### src/rtl/addsub_bist_pkg.sv
// Shared types and constants for the add/sub self-test sequencer.
// Optional subtract sweep is enabled with the ADDSUB_BIST_SUB_EN macro.
package addsub_bist_pkg;

    typedef enum logic [2:0] {
        ST_IDLE,
        ST_DRIVE,
        ST_SETTLE,
        ST_CHECK,
        ST_DONE
    } state_t;

    localparam logic MODE_ADD = 1'b0;
    localparam logic MODE_SUB = 1'b1;

    localparam int DEF_WIDTH         = 4;
    localparam int DEF_SETTLE_CYCLES = 3;
    localparam int DEF_ERRCNT_W      = 9;

endpackage

### src/rtl/addsub_bist_if.sv
// Bus between the self-test sequencer (master) and the add/sub datapath (slave).
interface addsub_bist_if #(
    parameter int WIDTH = 4
) ();
    logic [WIDTH-1:0] dut_a;
    logic [WIDTH-1:0] dut_b;
    logic             dut_addsub;
    logic [WIDTH-1:0] dut_s;
    logic             dut_overflow;

    modport master (
        output dut_a,
        output dut_b,
        output dut_addsub,
        input  dut_s,
        input  dut_overflow
    );

    modport slave (
        input  dut_a,
        input  dut_b,
        input  dut_addsub,
        output dut_s,
        output dut_overflow
    );
endinterface

### src/rtl/addsub_ref_model.sv
// Combinational golden model of a WIDTH-bit two's complement add/sub with overflow.
module addsub_ref_model
    import addsub_bist_pkg::*;
#(
    parameter int WIDTH = DEF_WIDTH
) (
    input  logic [WIDTH-1:0] a,
    input  logic [WIDTH-1:0] b,
    input  logic             mode,
    output logic [WIDTH-1:0] exp_s,
    output logic             exp_ov
);
    logic [WIDTH:0] a_x;
    logic [WIDTH:0] b_x;
    logic [WIDTH:0] r;

    assign a_x = {a[WIDTH-1], a};
    assign b_x = {b[WIDTH-1], b};
    assign r   = (mode == MODE_SUB) ? (a_x - b_x) : (a_x + b_x);

    assign exp_s  = r[WIDTH-1:0];
    // The extra result bit disagrees with the sum's sign bit exactly on overflow.
    assign exp_ov = r[WIDTH] ^ r[WIDTH-1];
endmodule

### src/rtl/addsub_bist.sv
// Exhaustive self-test sequencer for the signed add/sub datapath.
// Define ADDSUB_BIST_SUB_EN to sweep subtraction after addition.
module addsub_bist
    import addsub_bist_pkg::*;
#(
    parameter int WIDTH         = DEF_WIDTH,
    parameter int SETTLE_CYCLES = DEF_SETTLE_CYCLES,
    parameter int ERRCNT_W      = DEF_ERRCNT_W
) (
    input  logic                clk,
    input  logic                rst,
    input  logic                start,
    output logic                busy,
    output logic                done,
    output logic                pass,
    output logic [ERRCNT_W-1:0] err_count,
    output logic                first_err_valid,
    output logic [WIDTH-1:0]    first_err_a,
    output logic [WIDTH-1:0]    first_err_b,
    output logic                first_err_mode,
    addsub_bist_if.master       dp
);
    localparam logic [WIDTH-1:0]    OP_MIN  = {1'b1, {(WIDTH-1){1'b0}}};
    localparam logic [WIDTH-1:0]    OP_MAX  = {1'b0, {(WIDTH-1){1'b1}}};
    localparam logic [ERRCNT_W-1:0] ERR_MAX = {ERRCNT_W{1'b1}};
    localparam logic [3:0]          SETTLE_LOAD = 4'(SETTLE_CYCLES - 1);

    state_t              state_q;
    logic [WIDTH-1:0]    a_q, b_q;
    logic                mode_q;
    logic [3:0]          settle_q;
    logic                busy_q, done_q, pass_q;
    logic [ERRCNT_W-1:0] err_q, err_d;
    logic                fev_q;
    logic [WIDTH-1:0]    fea_q, feb_q;
    logic                fem_q;

    logic [WIDTH-1:0]    exp_s;
    logic                exp_ov;
    logic                mismatch;
    logic                a_last, b_last, last_vec;

    addsub_ref_model #(.WIDTH(WIDTH)) u_model (
        .a      (a_q),
        .b      (b_q),
        .mode   (mode_q),
        .exp_s  (exp_s),
        .exp_ov (exp_ov)
    );

    assign mismatch = (dp.dut_s != exp_s) || (dp.dut_overflow != exp_ov);
    assign a_last   = (a_q == OP_MAX);
    assign b_last   = (b_q == OP_MAX);

    always_comb begin
        err_d = err_q;
        if (mismatch && (err_q != ERR_MAX)) begin
            err_d = err_q + 1'b1;
        end
    end

`ifdef ADDSUB_BIST_SUB_EN
    assign last_vec = a_last && b_last && (mode_q == MODE_SUB);

    always_ff @(posedge clk or posedge rst) begin
        if (rst) begin
            mode_q <= MODE_ADD;
        end else if ((state_q == ST_IDLE) && start) begin
            mode_q <= MODE_ADD;
        end else if ((state_q == ST_CHECK) && a_last && b_last) begin
            mode_q <= ~mode_q;
        end
    end
`else
    assign last_vec = a_last && b_last;
    assign mode_q   = MODE_ADD;
`endif

    always_ff @(posedge clk or posedge rst) begin
        if (rst) begin
            state_q  <= ST_IDLE;
            a_q      <= '0;
            b_q      <= '0;
            settle_q <= '0;
            busy_q   <= 1'b0;
            done_q   <= 1'b0;
            pass_q   <= 1'b0;
            err_q    <= '0;
            fev_q    <= 1'b0;
            fea_q    <= '0;
            feb_q    <= '0;
            fem_q    <= 1'b0;
        end else begin
            case (state_q)
                ST_IDLE: begin
                    if (start) begin
                        err_q   <= '0;
                        pass_q  <= 1'b0;
                        fev_q   <= 1'b0;
                        fea_q   <= '0;
                        feb_q   <= '0;
                        fem_q   <= 1'b0;
                        a_q     <= OP_MIN;
                        b_q     <= OP_MIN;
                        busy_q  <= 1'b1;
                        state_q <= ST_DRIVE;
                    end
                end
                ST_DRIVE: begin
                    settle_q <= SETTLE_LOAD;
                    state_q  <= ST_SETTLE;
                end
                ST_SETTLE: begin
                    if (settle_q == 4'd0) begin
                        state_q <= ST_CHECK;
                    end else begin
                        settle_q <= settle_q - 1'b1;
                    end
                end
                ST_CHECK: begin
                    err_q <= err_d;
                    if (mismatch && !fev_q) begin
                        fev_q <= 1'b1;
                        fea_q <= a_q;
                        feb_q <= b_q;
                        fem_q <= mode_q;
                    end
                    // b is the inner loop; a steps only when b wraps.
                    b_q <= b_last ? OP_MIN : b_q + 1'b1;
                    if (b_last) begin
                        a_q <= a_last ? OP_MIN : a_q + 1'b1;
                    end
                    if (last_vec) begin
                        busy_q  <= 1'b0;
                        done_q  <= 1'b1;
                        pass_q  <= (err_d == '0);
                        state_q <= ST_DONE;
                    end else begin
                        state_q <= ST_DRIVE;
                    end
                end
                ST_DONE: begin
                    done_q  <= 1'b0;
                    state_q <= ST_IDLE;
                end
                default: state_q <= ST_IDLE;
            endcase
        end
    end

    assign dp.dut_a      = a_q;
    assign dp.dut_b      = b_q;
    assign dp.dut_addsub = mode_q;

    assign busy            = busy_q;
    assign done            = done_q;
    assign pass            = pass_q;
    assign err_count       = err_q;
    assign first_err_valid = fev_q;
    assign first_err_a     = fea_q;
    assign first_err_b     = feb_q;
    assign first_err_mode  = fem_q;
endmodule

### src/flat_wrapper.sv
// flat-port wrapper written by rule: the top's interface ports become plain ports
module addsub_bist_flat import addsub_bist_pkg::*;
#(
    parameter int WIDTH         = DEF_WIDTH,
    parameter int SETTLE_CYCLES = DEF_SETTLE_CYCLES,
    parameter int ERRCNT_W      = DEF_ERRCNT_W
)
  (clk, rst, start, busy, done, pass, err_count, first_err_valid, first_err_a, first_err_b, first_err_mode, dp_dut_a, dp_dut_b, dp_dut_addsub, dp_dut_s, dp_dut_overflow);
  addsub_bist_if #(.WIDTH(WIDTH)) dp_i ();
  input  logic clk;
  input  logic rst;
  input  logic start;
  output logic busy;
  output logic done;
  output logic pass;
  output logic [ERRCNT_W-1:0] err_count;
  output logic first_err_valid;
  output logic [WIDTH-1:0] first_err_a;
  output logic [WIDTH-1:0] first_err_b;
  output logic first_err_mode;
  output wire logic [$bits(dp_i.dut_a)-1:0] dp_dut_a;
  output wire logic [$bits(dp_i.dut_b)-1:0] dp_dut_b;
  output wire logic [$bits(dp_i.dut_addsub)-1:0] dp_dut_addsub;
  input wire logic [$bits(dp_i.dut_s)-1:0] dp_dut_s;
  input wire logic [$bits(dp_i.dut_overflow)-1:0] dp_dut_overflow;
  assign dp_dut_a = dp_i.dut_a;
  assign dp_dut_b = dp_i.dut_b;
  assign dp_dut_addsub = dp_i.dut_addsub;
  assign dp_i.dut_s = dp_dut_s;
  assign dp_i.dut_overflow = dp_dut_overflow;
  addsub_bist #(.WIDTH(WIDTH), .SETTLE_CYCLES(SETTLE_CYCLES), .ERRCNT_W(ERRCNT_W)) u_core (.clk(clk), .rst(rst), .start(start), .busy(busy), .done(done), .pass(pass), .err_count(err_count), .first_err_valid(first_err_valid), .first_err_a(first_err_a), .first_err_b(first_err_b), .first_err_mode(first_err_mode), .dp(dp_i));
endmodule
### config.mk
export PLATFORM = asap7
export DESIGN_NAME = addsub_bist_flat
export DESIGN_NICKNAME = d
export VERILOG_FILES = /design/src/rtl/addsub_bist_pkg.sv /design/src/rtl/addsub_bist_if.sv /design/src/rtl/addsub_ref_model.sv /design/src/rtl/addsub_bist.sv /design/src/flat_wrapper.sv
export SDC_FILE = /design/constraint.sdc
export NUM_CORES = 1
export LEC_CHECK = 0
export BUFFER_PORTS_ARGS = -buffer_cell BUFx2_ASAP7_75t_R
export CAP_MARGIN = 20
export CORE_MARGIN = 1
export CORE_UTILIZATION = 54
export CORNER = BC
export CTS_CLUSTER_SIZE = 20
export DETAILED_ROUTE_END_ITERATION = 8
export PLACE_DENSITY = 0.78
export SYNTH_ARGS = -nofsm -noshare
export SYNTH_HDL_FRONTEND = slang
export SYNTH_SLANG_ARGS = --single-unit
export TNS_END_PERCENT = 1
### constraint.sdc
# times in ps, capacitances in fF
create_clock -name clk -period 340 [get_ports clk]
set_clock_uncertainty 15 [all_clocks]
set_input_delay 17 -clock clk [delete_from_list [all_inputs] [get_ports clk]]
set_output_delay 17 -clock clk [all_outputs]
set_load 1 [all_outputs]
Word-level counts from Yosys, hierarchy flattened
Index checks and enable logic that the tools add are counted.
{"block": "totals", "regBits": 37, "latchBits": 0, "ram_bits": 0, "romBits": 0, "input_bits": 8, "out_inout_bits": 31, "n_memories": 0}
{"block": "op_classes", "add_sub_neg": 5, "multipliers": 0, "div": 0, "order_cmp": 0, "eq_ne": 15, "n_shift": 0, "muxes": 32, "bitwise_logic": 1, "n_reduce_logical": 18}
{"cell": "one-hot mux 4 bit (2 select lines)", "n": 5}
{"cell": "2-to-1 mux 4 bit", "n": 8}
{"cell": "2-to-1 mux 9 bit", "n": 2}
{"cell": "one-hot mux 9 bit (2 select lines)", "n": 1}
{"cell": "one-hot mux 3 bit (4 select lines)", "n": 1}
{"cell": "one-hot mux 1 bit (2 select lines)", "n": 5}
{"cell": "adder 9 x 1 -> 9 bit, second input constant", "n": 1}
{"cell": "zero test 9 bit", "n": 1}
{"cell": "2-to-1 mux 3 bit", "n": 3}
{"cell": "!= test 9 bit, second input constant", "n": 1}
{"cell": "AND reduction 3 bit", "n": 3}
{"cell": "adder 4 x 1 -> 4 bit, second input constant", "n": 2}
{"cell": "== test 4 x 3 -> 1 bit, second input constant", "n": 2}
{"cell": "!= test 2 x 1 -> 1 bit, second input constant", "n": 4}
{"cell": "AND reduction 2 bit", "n": 4}
{"cell": "2-to-1 mux 1 bit", "n": 7}
{"cell": "== test 3 x 2 -> 1 bit, second input constant", "n": 2}
{"cell": "nonzero test 2 bit", "n": 3}
{"cell": "adder 4 x 4 -> 5 bit", "n": 1}
{"cell": "zero test 4 bit", "n": 1}
{"cell": "!= test 2 bit, second input constant", "n": 2}
{"cell": "!= test 4 bit", "n": 1}
{"cell": "subtractor 4 x 1 -> 4 bit, second input constant", "n": 1}
{"cell": "== test 3 x 1 -> 1 bit, second input constant", "n": 1}
{"cell": "other kinds (7)", "n": 9}

Logic depth before layout (Yosys ltp)
Gate-level depths: netlist of run 1.
{"block": "logic_depth", "word_depth": 9, "depth_mapped": 11}

Hierarchy
A second synthesis of run 1 with hierarchy kept.
{"block": "unflattened", "cells_unflattened": 259, "area_unflattened_um2": 34.467}
{"module": "addsub_bist", "instances": 1, "cells_per_inst": 228, "area_per_inst_um2": 30.793, "seq_area_each_um2": 13.647}
{"module": "addsub_ref_model", "instances": 1, "cells_per_inst": 31, "area_per_inst_um2": 3.674, "seq_area_each_um2": 0.000}

Worst setup path after synthesis of run 1
No wires, ideal clock.
{"block": "synth_path", "path_kind": "register to register", "startpoint": "register u_core.a_q[1], in the netlist u_core.dp.dut_a[1]", "endpoint": "register u_core.err_q[4], in the netlist u_core.err_count[4]", "setup_time_ps": 5.7, "arrival_time_ps": 281.9, "required_ps": 319.3, "slack_ps": 37.4, "path_stages_with_launch": 9, "path_buffers": 1, "period_less_slack_ps": 302.6, "cell_sequence": "DFFASRHQNx1 -> OA211x2 -> OR5x1 -> OA211x2 -> OR5x1 -> BUFx6f -> OA211x2 -> AND5x1 -> AO221x2"}
{"block": "synth_between", "elab_chain_len": 7, "word_cells_on_any_way": 8, "cone_classes": "add/sub (1); eq/ne (2); mux (2); bitwise (1); reduce/logical (2)"}
{"item": "start: declaration", "line_no": "addsub_bist.sv:29", "text": "logic [WIDTH-1:0] a_q, b_q;"}
{"item": "start signal: assignment", "line_no": "addsub_bist.sv:131", "text": "a_q <= a_last ? OP_MIN : a_q + 1'b1;"}
{"item": "adder 4 x 4 -> 5 bit (*)", "line_no": "addsub_ref_model.sv:19", "text": "assign r = (mode == MODE_SUB) ? (a_x - b_x) : (a_x + b_x);"}
{"item": "XOR 1 bit", "line_no": "addsub_ref_model.sv:23", "text": "assign exp_ov = r[WIDTH] ^ r[WIDTH-1];"}
{"item": "!= test 1 bit", "line_no": "addsub_bist.sv:51", "text": "assign mismatch = (dp.dut_s != exp_s) || (dp.dut_overflow != exp_ov);"}
{"item": "logical OR 1 bit (*)", "line_no": "addsub_bist.sv:51"}
{"item": "logical AND 1 bit (*)", "line_no": "addsub_bist.sv:57", "text": "if (mismatch && (err_q != ERR_MAX)) begin"}
{"item": "2-to-1 mux 9 bit (*)", "line_no": "addsub_bist.sv:57"}
{"item": "one-hot mux 9 bit (2 select lines) (*)", "line_no": "addsub_bist.sv:94", "text": "case (state_q)"}
{"item": "end signal: assignment", "line_no": "addsub_bist.sv:121", "text": "err_q <= err_d;"}
{"item": "end: declaration", "line_no": "addsub_bist.sv:33", "text": "logic [ERRCNT_W-1:0] err_q, err_d;"}
Mark *: on every way between the ends. The rest lies on a longest branch, timed or not.
A chain may end at the register's enable or synchronous reset.

Worst setup path after layout of run 1
{"block": "layout_path", "startpoint": "register u_core.a_q[1], in the netlist u_core.dp.dut_a[1]", "endpoint": "register u_core.fea_q[0], in the netlist u_core.first_err_a[0]"}
{"block": "layout_between", "elab_chain_len": 7, "word_cells_on_any_way": 8, "cone_classes": "add/sub (1); eq/ne (3); bitwise (1); reduce/logical (3)"}
{"item": "adder 4 x 4 -> 5 bit (*)", "line_no": "addsub_ref_model.sv:19"}
{"item": "XOR 1 bit", "line_no": "addsub_ref_model.sv:23"}
{"item": "!= test 1 bit", "line_no": "addsub_bist.sv:51"}
{"item": "logical OR 1 bit (*)", "line_no": "addsub_bist.sv:51"}
{"item": "logical AND 1 bit (*)", "line_no": "addsub_bist.sv:122", "text": "if (mismatch && !fev_q) begin"}
{"item": "!= test 2 x 1 -> 1 bit (no source line) (*)"}
{"item": "AND reduction 3 bit (no source line) (*)"}
{"item": "end signal: assignment", "line_no": "addsub_bist.sv:124", "text": "fea_q <= a_q;"}
{"item": "end: declaration", "line_no": "addsub_bist.sv:35", "text": "logic [WIDTH-1:0] fea_q, feb_q;"}
Marked as above.

==> impl_metrics.env, run 1 <==
export IMPL_status="finished, final reports clean"
export IMPL_synth_xor_area_share_pct=5.437
export IMPL_dp_hpwl_um=472.2
export IMPL_synth_area_leaders="DFFASRHQNx1, OA21x2, AO21x1"
export IMPL_ant_nets=0
export IMPL_clk_pin_slew_ps=28
export IMPL_grt_pass1_wl_um=1032
export IMPL_rsz0062_at_grt="false"
export IMPL_fp_dieW_um=9.783
export IMPL_timing_rr_start="u_core.dp.dut_a[1]"
export IMPL_stdcell_area_sq_um=39.05
export IMPL_power_density_nw_per_um2=19160
export IMPL_grt_usage_pct=8.282
export IMPL_clkSinkCount=36
export IMPL_maxSlewViolCount=0
export IMPL_insertion_delay_ps=40
export IMPL_netlist_area_sq_um=32.72
export IMPL_dpl_cell_area_sq_um=37.81
export IMPL_setup_tns_ps=0
export IMPL_synth_area_per_cell_sq_um=0.1358
export IMPL_clk_path_buf_depth=2
export IMPL_worstMarginPinSlew_ps=104.9
export IMPL_synth_simple_gate_area_share_pct=17.91
export IMPL_synth_largest_area_cell="DFFASRHQNx1"
export IMPL_period_minus_slack_ps=323.7
export IMPL_setup_viol=0
export IMPL_vdd_drop_max_uv=4097
export IMPL_drtPass1Iterations=3
export IMPL_rr_worst_depth=7
export IMPL_synth_compound_area_share_pct=24.73
export IMPL_path_class="reg2reg"
export IMPL_viasPerCell=6.630
export IMPL_synthFlopType="DFFASRHQNx1"
export IMPL_io_pins=39
export IMPL_required_ps=352
export IMPL_drtIter0Drc=58
export IMPL_drcViolationCount=0
export IMPL_post_route_period_util_pct=95.21
export IMPL_path_max_fanout=10
export IMPL_startpoint_type="flip-flop"
export IMPL_rrSetupSlack_ps=16
export IMPL_wl_per_cell_um=1.702
export IMPL_root_buffer="BUFx2"
export IMPL_grt_start_max_net_pins=37
export IMPL_ys_async_sr_fraction_pct=100.0
export IMPL_portBuffers=36
export IMPL_synth_seq_area_share_pct=41.71
export IMPL_place_congestion=0.5556
export IMPL_p_leak_uw=0.01993
export IMPL_yosysWarnings=1
export IMPL_dr_total_vias=2473
export IMPL_fin_nets=325
export IMPL_ctsHtreeMaxLevel=2
export IMPL_holdCritPathClass="in2async"
export IMPL_rr_endpoint="u_core.first_err_a[0]"
export IMPL_row_count=28
export IMPL_core_sq_um=58.38
export IMPL_fmax_mhz=3089
export IMPL_synthAdderAreaFrac_pct=0.6239
export IMPL_drt_total_wl_um=635
export IMPL_tritoncts="built"
export IMPL_synth_comb_area_leader="compound AO/OA/AOI/OAI gates"
export IMPL_finalHoldViolations=0
export IMPL_initial_core_util_pct=56.05
export IMPL_die_h_um=9.783
export IMPL_critPathArrivalTime_ps=336
export IMPL_synthDominantCellAreaShare_pct=41.71
export IMPL_max_slew_margin_pct=67.21
export IMPL_holdWs_ps=4.458
export IMPL_cts_resized=0
export IMPL_drive_gt1_share_pct=35.02
export IMPL_cts_buffers=5
export IMPL_dieArea_sq_um=95.71
export IMPL_crit_path_end_kind="flip-flop"
export IMPL_num_fill_cells=335
export IMPL_grt_pass1_vias=2246
export IMPL_synth_seq_cells=36
export IMPL_gr_total_overflow=0
export IMPL_synth_cell_types=36
export IMPL_syn_to_final_growth_pct=19.34
export IMPL_synthCells=241
export IMPL_n_antenna_cell=0
export IMPL_cap_violations=0
## worst max path at each step
stage	end	start	cells past startpoint
6_report	u_core.first_err_a[0]	u_core.dp.dut_a[1]	7
5_1_grt	u_core.err_count[4]	u_core.dp.dut_a[1]	7
4_1_cts	u_core.first_err_b[3]	u_core.dp.dut_a[1]	7
3_5_place_dp	u_core.first_err_a[0]	u_core.dp.dut_a[1]	7
3_3_place_gp	u_core.first_err_b[0]	u_core.dp.dut_a[1]	7
2_1_floorplan	u_core.err_count[4]	u_core.dp.dut_a[1]	8
## cell families after synthesis
kind of cell    after synthesis
xor+xnor                     11
compound gates               74
flops                        36
buf+inv                      55
other cells                   2
simple gates                 62
fa+ha+maj                     1
## stage by stage
stage	instances	power, uW	setup slack [ps]	utilization [%]
4_1_cts	370	745.8	18.08	66.18
3_3_place_gp	361	642.4	26.65	64.76
2_1_floorplan	277	583.6	37.39	-
6_report	373	748.1	16.28	66.88
3_5_place_dp	361	645.2	22.79	64.76
5_1_grt	373	773.5	11.44	66.88
## report_power, final
| part | switching, uW | internal (uW) | total [uW] |
|---|---|---|---|
| logic | 204 | 205 | 409 |
| clock network | 59.7 | 43.4 | 103 |
| registers | 42.5 | 193 | 236 |
| total | 306 | 442 | 748 |
## cells in the final DEF (no fill, tap or decap), drive strengths merged, types with 2 or more instances in the layout
cell,n
AND3,8
NAND2,11
OAI22,3
DFFASRHQN,36
AO221,2
OR5,5
NOR3,2
OAI21,5
OA211,9
OR3,7
OR2,5
TIEHI,36
OA21,21
AND4,6
XNOR2,9
AO21,21
TIELO,2
INV,44
AOI21,3
AO32,5
OR4,2
NOR2,6
BUF,51
AOI211,2
AND2,9
XOR2,2
## critical path, cell delays in order (launching register included)
cell and delay [ps]:
DFFASRHQNx1 58, OA211x2 39, OR5x1 35, OA211x2 27, OR5x1 56, OA21x2 31
NAND2x1 25, OA21x2 23
## cell type report
class / count / area (sq um) / share of cell area [%]
Timing Repair Buffer: 45 / 3.543 / 9.074
Tie cell: 38 / 1.662 / 4.257
Tap cell: 56 / 1.633 / 4.182
Sequential cell: 36 / 13.65 / 34.95
Clock inverter: 2 / 0.1604 / 0.4108
Clock buffer: 6 / 0.5978 / 1.531
Multi-Input combinational cell: 148 / 15.94 / 40.81
Inverter: 42 / 1.866 / 4.780
## state kept, by name, summed over array words and instances, names as in the netlist
signal,flops
u_core.first_err_valid,1
u_core.busy,1
u_core.err_count,9
u_core.first_err_a,4
u_core.settle_q,4
u_core.dp.dut_a,4
u_core.pass,1
u_core.dp.dut_b,4
u_core.state_q,3
u_core.first_err_b,4
u_core.done,1
## what timing repair did
item | 4_1_cts | 5_1_grt
setup buffers | 0 | 0
endpoints found under the setup margin | 0 | 0
hold endpoints to repair | 4 | 14
hold buffers | 1 | 2
## Yosys cell counts (6+ instances only)
library cell,number
NOR2x1,6
DFFASRHQNx1,36
OA211x2,9
BUFx2,9
AND3x1,8
XNOR2x2,8
OA21x2,21
OR3x1,7
NAND2x1,11
INVx1,40
AO21x1,21
AND4x1,6
AND2x2,9
## metal layers
| layer | global-route usage, % | routed length, um | vias to the layer above |
|---|---|---|---|
| M1 | - | - | 931 |
| M2 | 18.37 | 226 | 1345 |
| M3 | 16.81 | 319 | 160 |
| M4 | 2.137 | 59 | 37 |
| M5 | 3.144 | 29 | 0 |
| M6 | 0 | 0 | 0 |
| M7 | 0 | 0 | - |
Note: power is estimated with default switching activity, not from simulation.
==> inputs of run 2 (changes only) <==
- REMOVE_ABC_BUFFERS: unset -> 1
==> run 2 against run 1 <==
Against the previous run:
- utilization increased by 0.15 points
- sequential power about the same
- critical path type unchanged
- critical path depth unchanged
- register-to-register slack got worse by 3 ps
- first-iteration DRC count increased by 6.9%
- non-clock buffer count decreased by 1
- via count increased by 0.57%
- sequential share of layout area decreased by 0.078 points
- sequential cell count unchanged
==> impl_metrics.env, run 2 (same netlist as run 1, synthesis figures left out) <==
export IMPL_grt_pass1_wl_um=1026
export IMPL_power_density_nw_per_um2=19570
export IMPL_drtPass1Iterations=3
export IMPL_p_leak_uw=0.01996
export IMPL_min_from="start"
export IMPL_setup_viol=0
export IMPL_drt_total_wl_um=644
export IMPL_path_max_fanout=10
export IMPL_rsz0062_at_grt="false"
export IMPL_timing_rr_start="u_core.dp.dut_b[1]"
export IMPL_die_h_um=9.783
export IMPL_clkSinkCount=36
export IMPL_grt_start_max_net_pins=37
export IMPL_worstMarginPinSlew_ps=104.2
export IMPL_clk_path_buf_depth=2
export IMPL_path_class="reg2reg"
export IMPL_fin_nets=324
export IMPL_cts_setup_buffers=0
export IMPL_syn_to_final_growth_pct=19.61
export IMPL_fp_dieW_um=9.783
export IMPL_setup_tns_ps=0
export IMPL_period_minus_slack_ps=326.3
export IMPL_drtIter0Drc=62
export IMPL_ant_nets=0
export IMPL_gr_total_overflow=0
export IMPL_rrSetupSlack_ps=14
export IMPL_initial_core_util_pct=56.05
export IMPL_required_ps=351
export IMPL_status="finished, final reports clean"
export IMPL_startpoint_type="flip-flop"
export IMPL_max_slew_margin_pct=67.45
export IMPL_wl_per_cell_um=1.731
export IMPL_dpl_cell_area_sq_um=37.72
export IMPL_dieArea_sq_um=95.71
export IMPL_dp_hpwl_um=477.6
export IMPL_final_common_cell="BUFx2"
export IMPL_cts_resized=0
export IMPL_ctsHtreeMaxLevel=2
export IMPL_critPathArrivalTime_ps=338
export IMPL_stdcell_area_sq_um=39.13
export IMPL_viasPerCell=6.685
export IMPL_drcViolationCount=0
export IMPL_insertion_delay_ps=40
export IMPL_place_congestion=0.5562
export IMPL_placed_cells=360
export IMPL_crit_start="u_core.dp.dut_b[1]"
export IMPL_drive_gt1_share_pct=34.81
export IMPL_crit_path_end_kind="flip-flop"
export IMPL_maxSlewViolCount=0
export IMPL_tritoncts="built"
export IMPL_fmax_mhz=3065
export IMPL_portBuffers=36
export IMPL_vdd_drop_max_uv=3368
export IMPL_core_sq_um=58.38
export IMPL_dr_total_vias=2487
export IMPL_largest_reg_flops=9
export IMPL_mostFrequentLayoutCells="BUFx2, INVx1, DFFASRHQNx1, TIEHIx1"
export IMPL_n_antenna_cell=0
export IMPL_post_route_period_util_pct=95.97
export IMPL_holdCritPathClass="in2reg"
export IMPL_grt_usage_pct=8.259
export IMPL_worstPathCellList="OA211x2, OR5x1, OA211x2, OR5x1, OA21x2, NAND2x1, OA21x2"
export IMPL_finalPower_uw=766.0
export IMPL_max_stage_delay_ps=61
export IMPL_cap_violations=0
export IMPL_grt_pass1_vias=2232
export IMPL_finalHoldViolations=0
export IMPL_cp_slowest_cell="DFFASRHQNx1"
export IMPL_root_buffer="BUFx2"
export IMPL_finalNonFillerCells=372
export IMPL_io_pins=39
export IMPL_cts_buffers=5
export IMPL_clk_pin_slew_ps=28
export IMPL_final_util_pct=67.03
export IMPL_row_count=28
[run 2: changes by cell type in the layout (fill, tap and decap cells not counted), sizes merged]
| cell | previous run | this run |
|---|---|---|
| INV | 44 | 43 |
[run 2: stage by stage]
| stage | setup WS (ps) | hold slack, ps |
|---|---|---|
| finish | 13.69 | 5.071 |
| CTS | 15.37 | 5.184 |
| floorplan | 25.49 | 21.34 |
| global placement | 23.72 | 29.64 |
| global route | 5.919 | 4.161 |
| detailed placement | 20.81 | 30.11 |
[run 2: path summary, 6_finish.rpt]
| check | endpoint | depth (start not counted) |
|---|---|---|
| max in group asynchronous | u_core.err_count[0] | 5 |
| worst max-delay path | u_core.first_err_b[0] | 7 |
| worst min register to register | u_core.err_count[3] | 1 |
| worst max register to register | u_core.first_err_b[0] | 7 |
| min in group asynchronous | u_core.first_err_valid | 4 |
| worst min-delay path | u_core.busy | 4 |
[run 2: worst max-delay path, delay by kind of cell (launching register included)]
family / cells / cell delay, ps
AO/OA/AOI/OAI: 4 / 119
flip-flops: 1 / 61
AND/OR/NAND/NOR: 3 / 115
[run 2: final cells by class]
type                            count  area (sq um)
Clock buffer                        7        0.8311
Clock inverter                      1        0.1021
Tap cell                           56         1.633
Tie cell                           38         1.662
Fill cell                         331         19.25
Timing Repair Buffer               44         3.455
Sequential cell                    36         13.65
Multi-Input combinational cell    148         15.94
Inverter                           42         1.866
[run 2: metal layers]
metal	share of wire (%)	vias to the layer above	GRT usage [%]	wire [um]
M7	0	-	0	0
M6	0	0	0	0
M5	2.5	0	2.227	16
M4	9.9	30	2.304	64
M3	49	174	16.10	313
M2	39	1353	19.76	249
M1	-	930	-	-
[run 2: power by group]
part,switching [uW],total [uW],internal (uW)
Combinational,201,406,205
Sequential,45.7,239,193
Clock,58.8,121,62.3
Total,306,766,460
[run 2: timing repair]
| action | 4_1_cts | 5_1_grt |
|---|---|---|
| hold endpoints to repair | 4 | 14 |
| setup endpoints to repair | 0 | 0 |
| hold buffers | 1 | 2 |
==> inputs of run 3 (changes only) <==
- CORE_UTILIZATION: 54 -> 52
- clock period: 340 -> 264 ps (I/O delays scaled with it)
==> run 3 against run 2 <==
Against the previous run:
- the flow now finishes with violations (setup timing)
- utilization shrank 0.099 points
- combinational power increased by 45%
- hold slack got worse by 2.2 ps
- total power up 30%
- non-clock buffer count up 27
- fmax grew 15%
- sequential cell count unchanged
- critical path depth rose by 1
- first-iteration DRC count fell by 44%
- clock power is essentially flat
- critical path type unchanged
- largest power group unchanged
==> impl_metrics.env, run 3 (same netlist as run 1, synthesis figures left out) <==
export IMPL_status="complete, but fails checks"
export IMPL_violations="setup timing"
export IMPL_mostFrequentLayoutCells="BUFx2, INVx1, DFFASRHQNx1, TIEHIx1, BUFx3"
export IMPL_path_class="reg2reg"
export IMPL_ctsHtreeMaxLevel=2
export IMPL_drtIter0Drc=35
export IMPL_gr_total_overflow=0
export IMPL_p_sw_uw=393.5
export IMPL_stdcell_area_sq_um=41.32
export IMPL_setup_viol=18
export IMPL_row_count=29
export IMPL_grt_pass1_vias=2425
export IMPL_dieArea_sq_um=98.64
export IMPL_path_max_fanout=8
export IMPL_multiInputGateArea_sq_um=16.07
export IMPL_p_int_uw=600.2
export IMPL_drtPass1Iterations=3
export IMPL_clk_path_buf_depth=2
export IMPL_cts_buffers=5
export IMPL_viasPerCell=6.401
export IMPL_insertion_delay_ps=38
export IMPL_n_antenna_cell=0
export IMPL_largest_reg_flops=9
export IMPL_critPathArrivalTime_ps=294
export IMPL_clockPowerShare_pct=12.0
export IMPL_final_common_cell="BUFx2"
export IMPL_p_leak_uw=0.02320
export IMPL_io_pins=39
export IMPL_dpl_cell_area_sq_um=39.96
export IMPL_max_slew_margin_pct=68.65
export IMPL_drcViolationCount=0
export IMPL_syn_to_final_growth_pct=26.29
export IMPL_cap_violations=0
export IMPL_wl_per_cell_um=1.641
export IMPL_placed_cells=387
export IMPL_rsz0062_at_grt="true"
export IMPL_crit_path_end_kind="flip-flop"
export IMPL_core_sq_um=61.73
export IMPL_grt_start_max_net_pins=23
export IMPL_finalWorstSetupSlack_ps=-20.58
export IMPL_drive_gt1_share_pct=40.82
export IMPL_finalNonFillerCells=401
export IMPL_startpoint_type="flip-flop"
export IMPL_power_density_nw_per_um2=24050
export IMPL_p_comb_share_pct=59.3
export IMPL_tritoncts="built"
export IMPL_place_congestion=0.5698
export IMPL_drt_total_wl_um=658
export IMPL_clkSinkCount=36
export IMPL_post_route_period_util_pct=107.8
export IMPL_clk_pin_slew_ps=24
export IMPL_die_h_um=9.932
export IMPL_regArea_sq_um=13.65
export IMPL_num_fill_cells=358
export IMPL_root_buffer="BUFx2"
export IMPL_grt_pass1_wl_um=1088
export IMPL_ant_nets=0
export IMPL_required_ps=274
export IMPL_dr_total_vias=2567
export IMPL_portBuffers=36
export IMPL_dp_hpwl_um=503.5
export IMPL_finalPower_uw=993.7
export IMPL_period_minus_slack_ps=284.6
export IMPL_grt_usage_pct=8.550
export IMPL_fin_nets=351
export IMPL_initial_core_util_pct=53.00
export IMPL_holdCritPathClass="in2async"
export IMPL_finalHoldViolations=0
export IMPL_fp_dieW_um=9.932
export IMPL_vdd_drop_max_uv=4632
export IMPL_seq_power_share_pct=28.8
export IMPL_fmax_mhz=3514
export IMPL_worstMarginPinSlew_ps=100.3
export IMPL_netSwitchingFraction_pct=39.60
export IMPL_maxSlewViolCount=0
## run 3: changes by cell type in the layout (fill, tap and decap cells not counted), sizes merged
cell and change:
INV -1, BUF +28
## run 3: final timing paths
kind                                          from            endpoint  slack, ps  cells after the start
worst min register to register  u_core.settle_q[2]  u_core.settle_q[2]         33                      2
max in group asynchronous                      rst  u_core.settle_q[1]        166                      5
min in group clk                             start   u_core.state_q[0]         10                      5
worst max register to register  u_core.dp.dut_a[2]         u_core.pass        -21                      8
worst min-delay path                           rst  u_core.settle_q[3]          3                      4
worst max-delay path            u_core.dp.dut_a[2]         u_core.pass        -21                      8
## run 3: critical path, stage by stage (launching register included)
cell and delay (ps):
DFFASRHQNx1 54, OA222x2 29, OR5x1 35, OA211x2 27, OR5x2 44, BUFx6f 19, NOR3x1 9, OA211x2 20
AO32x1 17
## run 3: cell type report
type	instances	share of cell area, %
clock buffer	8	1.658
inverter	42	4.517
tie	38	4.023
timing repair buffer	71	13.80
multi-input combinational	148	38.89
sequential	36	33.03
tap	58	4.093
## run 3: repair_timing
action | in CTS | in global routing
endpoints found under the setup margin | 19 | 19
hold buffers | 3 | 0
pin swaps | 13 | 3
gates resized for setup | 4 | 0
hold endpoints to repair | 16 | 0
setup buffers | 3 | 0
## run 3: per-layer routing
metal	wire (um)	track usage (%)	vias to the layer above
M5	20	2.416	0
M6	0	0	0
M2	226	18.30	1393
M1	-	-	984
M4	71	2.440	27
M7	0	0	-
M3	340	18.32	163
## run 3: power by group through the flow
stage	Combinational [uW]	Clock [uW]	Sequential, uW
floorplan	412	0	310
global placement	571	0	292
detailed placement	573	0	294
CTS	590	121	286
global route	616	126	289
finish	589	119	286
## run 3: per-stage QoR
| stage | setup TNS, ps | setup slack [ps] | hold WS (ps) | util, % |
|---|---|---|---|---|
| after floorplan | -770.4 | -50.51 | 17.54 | - |
| after global routing | -335.4 | -25.94 | 4.225 | 66.93 |
| final | -246.1 | -20.58 | 2.869 | 66.93 |
| after CTS | -216.8 | -18.76 | 3.387 | 66.93 |
| after detailed placement | -736.2 | -48.05 | 22.40 | 64.74 |
| after global placement | -676.7 | -44.19 | 21.66 | 64.74 |
